File: src/rtl/bias_stream_pkg.sv
// bias_stream_pkg: shared state encoding and credit sizing for the bias ROM streamer
package bias_stream_pkg;
  typedef enum logic [1:0] {IDLE = 2'd0, RUN = 2'd1, DRAIN = 2'd2} state_e;
  function automatic int credit_w(input int buf_depth, input int rom_latency);
    return $clog2(buf_depth + rom_latency + 1) + 1;
  endfunction
endpackage

File: src/rtl/bias_stream_fifo.sv
// bias_stream_fifo: show-ahead FIFO re-aligning fixed-latency ROM returns to the output stream
module bias_stream_fifo #(
  parameter int DATA_WIDTH = 16,
  parameter int BUF_DEPTH = 4,
  localparam int CNT_W = $clog2(BUF_DEPTH + 1),
  localparam int PTR_W = BUF_DEPTH > 1 ? $clog2(BUF_DEPTH) : 1
) (
  input  logic                  clk,
  input  logic                  rst,
  input  logic                  push,
  input  logic                  pop,
  input  logic [DATA_WIDTH-1:0] din,
  output logic [DATA_WIDTH-1:0] dout,
  output logic                  empty,
  output logic [CNT_W-1:0]      count
);
  logic [DATA_WIDTH-1:0] mem_q [BUF_DEPTH];
  logic [PTR_W-1:0] wr_q, wr_d, rd_q, rd_d;
  logic [CNT_W-1:0] cnt_q, cnt_d;
  logic do_pop;
  always_comb begin
    do_pop = pop && cnt_q != '0;
    wr_d = push ? (wr_q == PTR_W'(BUF_DEPTH - 1) ? '0 : wr_q + PTR_W'(1)) : wr_q;
    rd_d = do_pop ? (rd_q == PTR_W'(BUF_DEPTH - 1) ? '0 : rd_q + PTR_W'(1)) : rd_q;
    cnt_d = cnt_q + CNT_W'(push) - CNT_W'(do_pop);
  end
  always_ff @(posedge clk or posedge rst)
    if (rst) begin
      wr_q <= '0;
      rd_q <= '0;
      cnt_q <= '0;
    end else begin
      wr_q <= wr_d;
      rd_q <= rd_d;
      cnt_q <= cnt_d;
    end
  always_ff @(posedge clk)
    if (push) mem_q[wr_q] <= din;
  assign empty = cnt_q == '0;
  assign count = cnt_q;
  assign dout = empty ? '0 : mem_q[rd_q];
  // credit-based issue makes this unreachable; flag it loudly if it ever happens
  always_ff @(posedge clk)
    if (!rst) assert (!(push && !do_pop && cnt_q == CNT_W'(BUF_DEPTH))) else $error("bias_stream_fifo overflow");
endmodule

File: src/rtl/bias_rom_stream_ctrl.sv
// bias_rom_stream_ctrl: credit-paced ROM reader turning a fixed-latency ROM into a valid/ready bias stream
module bias_rom_stream_ctrl import bias_stream_pkg::*; #(
  parameter int DATA_WIDTH = 16,
  parameter int OUT_DEPTH = 32,
  parameter int ROM_LATENCY = 2,
  parameter int REPEAT = 1,
  parameter int BUF_DEPTH = ROM_LATENCY + 2,
  parameter int ADDR_WIDTH = $clog2(OUT_DEPTH) + 1
) (
  input  logic                  clk,
  input  logic                  rst,
  input  logic                  start,
  output logic                  busy,
  output logic                  done,
  output logic [ADDR_WIDTH-1:0] rom_addr,
  output logic                  rom_ce,
  input  logic [DATA_WIDTH-1:0] rom_q,
  output logic [DATA_WIDTH-1:0] data_out,
  output logic                  data_out_valid,
  input  logic                  data_out_ready
);
  localparam int CW = credit_w(BUF_DEPTH, ROM_LATENCY);
  localparam int PW = REPEAT > 1 ? $clog2(REPEAT) : 1;
  localparam int FCW = $clog2(BUF_DEPTH + 1);
  state_e state_q, state_d;
  logic [ADDR_WIDTH-1:0] addr_q, addr_d;
  logic [PW-1:0] pass_q, pass_d;
  logic [ROM_LATENCY-1:0] track_q, track_d;
  logic [FCW-1:0] fifo_count;
  logic [CW-1:0] in_flight, credit;
  logic fifo_empty, pop, issue, last_addr, last_pass;
  always_comb begin
    in_flight = '0;
    for (int i = 0; i < ROM_LATENCY; i++) in_flight = in_flight + CW'(track_q[i]);
    pop = !fifo_empty && data_out_ready;
    credit = in_flight + CW'(fifo_count) - CW'(pop);
    issue = state_q == RUN && credit < CW'(BUF_DEPTH);
    last_addr = addr_q == ADDR_WIDTH'(OUT_DEPTH - 1);
    last_pass = pass_q == PW'(REPEAT - 1);
    done = state_q == DRAIN && pop && fifo_count == FCW'(1) && track_q == '0;
    addr_d = issue ? (last_addr ? '0 : addr_q + ADDR_WIDTH'(1)) : addr_q;
    pass_d = issue && last_addr ? (last_pass ? '0 : pass_q + PW'(1)) : pass_q;
    track_d = ROM_LATENCY'({track_q, issue});
    state_d = state_q == IDLE && start ? RUN :
              issue && last_addr && last_pass ? DRAIN :
              done ? IDLE : state_q;
  end
  always_ff @(posedge clk or posedge rst)
    if (rst) begin
      state_q <= IDLE;
      addr_q <= '0;
      pass_q <= '0;
      track_q <= '0;
    end else begin
      state_q <= state_d;
      addr_q <= addr_d;
      pass_q <= pass_d;
      track_q <= track_d;
    end
  assign busy = state_q != IDLE;
  assign rom_ce = busy;
  assign rom_addr = addr_q;
  assign data_out_valid = !fifo_empty;
  bias_stream_fifo #(.DATA_WIDTH(DATA_WIDTH), .BUF_DEPTH(BUF_DEPTH)) u_fifo (
    .clk(clk),
    .rst(rst),
    .push(track_q[ROM_LATENCY-1]),
    .pop(pop),
    .din(rom_q),
    .dout(data_out),
    .empty(fifo_empty),
    .count(fifo_count)
  );
endmodule
File: config.mk
export PLATFORM = ihp-sg13g2
export DESIGN_NAME = bias_rom_stream_ctrl
export DESIGN_NICKNAME = d
export VERILOG_FILES = /design/src/rtl/bias_stream_pkg.sv /design/src/rtl/bias_stream_fifo.sv /design/src/rtl/bias_rom_stream_ctrl.sv
export SDC_FILE = /design/constraint.sdc
export NUM_CORES = 1
export LEC_CHECK = 0
export BUFFER_PORTS_ARGS = -buffer_cell sg13g2_buf_2
export CORE_ASPECT_RATIO = 1.2
export CORE_MARGIN = 24
export CORE_UTILIZATION = 47
export CTS_CLUSTER_DIAMETER = 60
export DETAILED_ROUTE_END_ITERATION = 8
export PLACE_DENSITY = 0.71
export RECOVER_POWER = 100
export SLEW_MARGIN = 0
export SYNTH_ARGS = -nofsm -noshare
export SYNTH_HDL_FRONTEND = slang
export SYNTH_SLANG_ARGS = --single-unit
export TNS_END_PERCENT = 10
File: constraint.sdc
create_clock -name clk -period 1 [get_ports clk]
set_clock_uncertainty 0.05 [all_clocks]
set_input_delay 0.05 -clock clk [delete_from_list [all_inputs] [get_ports clk]]
set_output_delay 0.05 -clock clk [all_outputs]
set_load 0.1 [all_outputs]
==> metrics.md <==
| Metric | Value |
|---|---|
| # IOs | 46 |
| Reg clk slew, reported paths | 0.04 ns |
| Comb pwr share | 37.8% |
| Cts bufs inserted | 17 |
| Switch share | 25.2% |
| Cells after Synth | 263 |
| Seq/Total Area, Yosys | 58.9% |
| Clk root buf | buf_4 |
| Initial antenna violation count | 0 |
| Status | finished with violations |
| Synth top area cells | dfrbpq_1 59%, mux2_1 17%, mux4_1 9.0%, and2_1 2.3%, xnor2_1 1.7% |
| GRT overflow | 0 |
| Final period util | 129% |
| All-Layer GR Usage | 6.03% |
| Routed vias | 2514 |
| Pin count of the biggest net entering global routing | 17 |
| Worst setup EP type | output port |
| Critical Path Max Stage Delay | 0.19 ns |
| Antenna Cells | 0 |
| Fmax | 773 MHz |
| TritonCTS clock tree | done |
| Height of the die | 179 um |
| Failing checks | fanout limit, setup timing |
| Top cell type's share of synthesized area | 58.9% |
| Net Switching | 2710 uW |
| Fraction of power consumed by sequential logic | 42.4% |
| Die Width | 157 um |
| Worst Path Required | 0.90 ns |
| Maximum fanout along the worst path | 5 |
| Critical path depth | 7 |
| Pint | 8050 uW |
| Longest Clk Path Bufs | 2 |
| Fin. Hold Viols | 0 |
| Clock power frac | 19.8% |
| Critical path startpoint category | register |
| Worst Tran Pin Value | 0.216 ns |
| Number of synthesized register bits | 81 |
| CP arrival | 1.19 ns |
| Leakage | 0.365 uW |
| Min Tclk post-route | 1.29 ns |
| Fin. max-slew vios | 0 |
| Wire per inst | 25.2 um |
| VDD IR max | 0.00973 V |
| PortBufs | 45 |
| Final ANT Viol Nets | 0 |
| Synth cell types | 27 |
| Clock tree sinks | 81 |
| Die area | 28200 um^2 |
| TNS Setup | -6.56 ns |
| RSZ-0062 raised after global routing | yes |
| Core ar. | 14000 um^2 |
| Routability cong. | 0.480 |
| Global-route wire length before repair | 18500 um |
| Mean post-synth cell area | 25.6 um^2 |
| Slack of the critical path | -0.294 ns |
| Max-fanout violation count | 1 |
| Top Family by Delay on Critical Path | buffers and inverters |
| Tapcell Cnt | 0 |
| Rows | 34 |
| Pre-Repair DR Iteration Count | 4 |
| Most frequent CP cell | buf_16 |
| DR iter-0 viols | 100 |
| Power per cell area | 1100 nW/um^2 |
| Area of the multi-input gates | 2610 um^2 |
| Area Growth Syn to Fin | 45.1% |
| Fill cells | 586 |
| Avg Vias per Cell | 5.33 |
| H-tree lvl count | 4 |
| DRC | 0 |
| Max_cap viols | 0 |
| Number of synthesis warnings | 1 |
| Worst Reg-to-Reg Cells | 11 |
| Wirelength, routed | 11900 um |
| Clock Latency Late Sink | 0.34 ns |
| Crit-path cells | buf_8 -> nor3_2 -> buf_2 -> inv_8 -> buf_16 -> and2_2 -> buf_16 |
| Worst Hold Class | input port to async pin |
| Kind of critical path | register to output port |
| Final setup viols | 31 |
| Final core occ | 69.9% |
| Crit path buf inv count | 5 |
| Number of global-route vias before repair | 2834 |
| Reg area | 3980 um^2 |
| Share of cells above drive strength 1 | 27.1% |
| Detailed placer's ending HPWL | 8360 um |
| Initial Utilization | 48.1% |
| Synth area leader | dfrbpq_1 |
| CP max-delay cell | dfrbpq_2 |
| Layout Nets | 479 |
| Mapped cell area | 6740 um^2 |
| Slew Limit Headroom | 91.4% |
[cells in the mapped netlist]
cell,n
nand3_1,4
or2_1,2
inv_1,11
mux4_1,16
nand4_1,2
buf_2,5
mux2_1,65
a21oi_1,4
nor2_1,4
tiehi,1
buf_1,6
nand2b_1,3
nand2_1,8
o21ai_1,5
dfrbpq_1,81
and2_1,17
nor2b_1,3
nor2_2,1
nor4_1,1
buf_4,1
xor2_1,2
a221oi_1,2
xnor2_1,8
nor3_2,2
buf_8,3
nand3b_1,2
nor3_1,4
[stage by stage]
stage	power (uW)	hold WS, ns	instance area (um^2)	worst slack (ns)	cells
after floorplan	6650	0.115	7260	-0.481	326
after global placement	8080	0.147	8560	-0.0905	402
after detailed placement	8090	0.149	8560	-0.128	402
after CTS	10600	0.00207	9640	-0.242	471
after global routing	11100	0.0185	9780	-0.368	472
final	10800	0.0279	9780	-0.294	472
[power by group through the flow]
stage | Clock [uW] | Sequential, uW | Combinational (uW)
after floorplan | 0 | 4540 | 2100
after global placement | 0 | 4590 | 3490
after detailed placement | 0 | 4590 | 3500
after CTS | 2160 | 4560 | 3840
after global routing | 2290 | 4570 | 4240
final | 2130 | 4560 | 4070
[routing by layer]
layer / routed length [um] / global-route usage, %
Metal2: 6520 / 15.0
Metal3: 5170 / 9.59
Metal4: 173 / 0.0817
Metal5: 6 / 0
[cells by family after synthesis]
logic type             Yosys count  synth area share, %
multiplexers                    81                 26.5
AND/OR/NAND/NOR                 53                 7.24
other                            1                0.108
AO/OA/AOI/OAI                   11                 1.64
XOR/XNOR                        10                 2.15
flip-flops                      81                 58.9
buffers and inverters           26                 3.47
[layout make-up]
cell class              instances  share of cell area (%)
clock buffers                  17                    4.01
clock inverters                15                   0.835
inverters                      11                   0.872
multi-input cells             155                    26.7
flip-flops and latches         81                    40.7
tie cells                      64                    4.75
repair buffers                129                    22.2
[worst reg2reg max path, stage by stage (launching register included)]
cell	delay (ns)
dfrbpq_2	0.19
buf_8	0.07
nor3_2	0.11
buf_1	0.09
buf_2	0.07
buf_2	0.06
buf_2	0.06
buf_2	0.06
buf_1	0.06
buf_2	0.07
o21ai_1	0.07
xnor2_1	0.11
[final timing paths]
check                                  end            start  slack [ns]
max in group asynchronous       track_q[0]              rst        0.62
min reg2reg                     track_q[1]       track_q[0]        0.16
max                            data_out[1]  u_fifo.count[2]       -0.29
min                            rom_addr[1]              rst        0.03
min in group clk                track_q[0]   data_out_ready        0.03
max reg2reg                u_fifo.count[0]  u_fifo.count[2]       -0.21
[state kept, by name, summed over array words and instances, names as in the netlist]
signal,cells
u_fifo.mem_q,64
rom_addr,6
u_fifo.count,3
state_q,2
track_q,2
u_fifo.rd_q,2
u_fifo.wr_q,2
[timing repair]
item / 4_1_cts / 5_1_grt
endpoints found under the hold margin: 68 / 0
gates resized for setup: 37 / 20
setup endpoints to repair: 72 / 66
pin swaps: 13 / 7
setup buffers: 18 / 6
hold buffers: 19 / 0
[layout by cell type, fill, tap and decap left out, types with 8 or more instances in the layout]
master,netlist,layout
and2_2,0,16
buf_1,6,32
buf_16,0,21
buf_2,5,42
buf_8,3,25
dfrbpq_1,81,76
dlygate4sd3_1,0,19
inv_1,11,24
mux2_1,65,65
mux4_1,16,16
nand2_1,8,8
tiehi,1,64
xnor2_1,8,8
(Power assumes the default switching activity.)
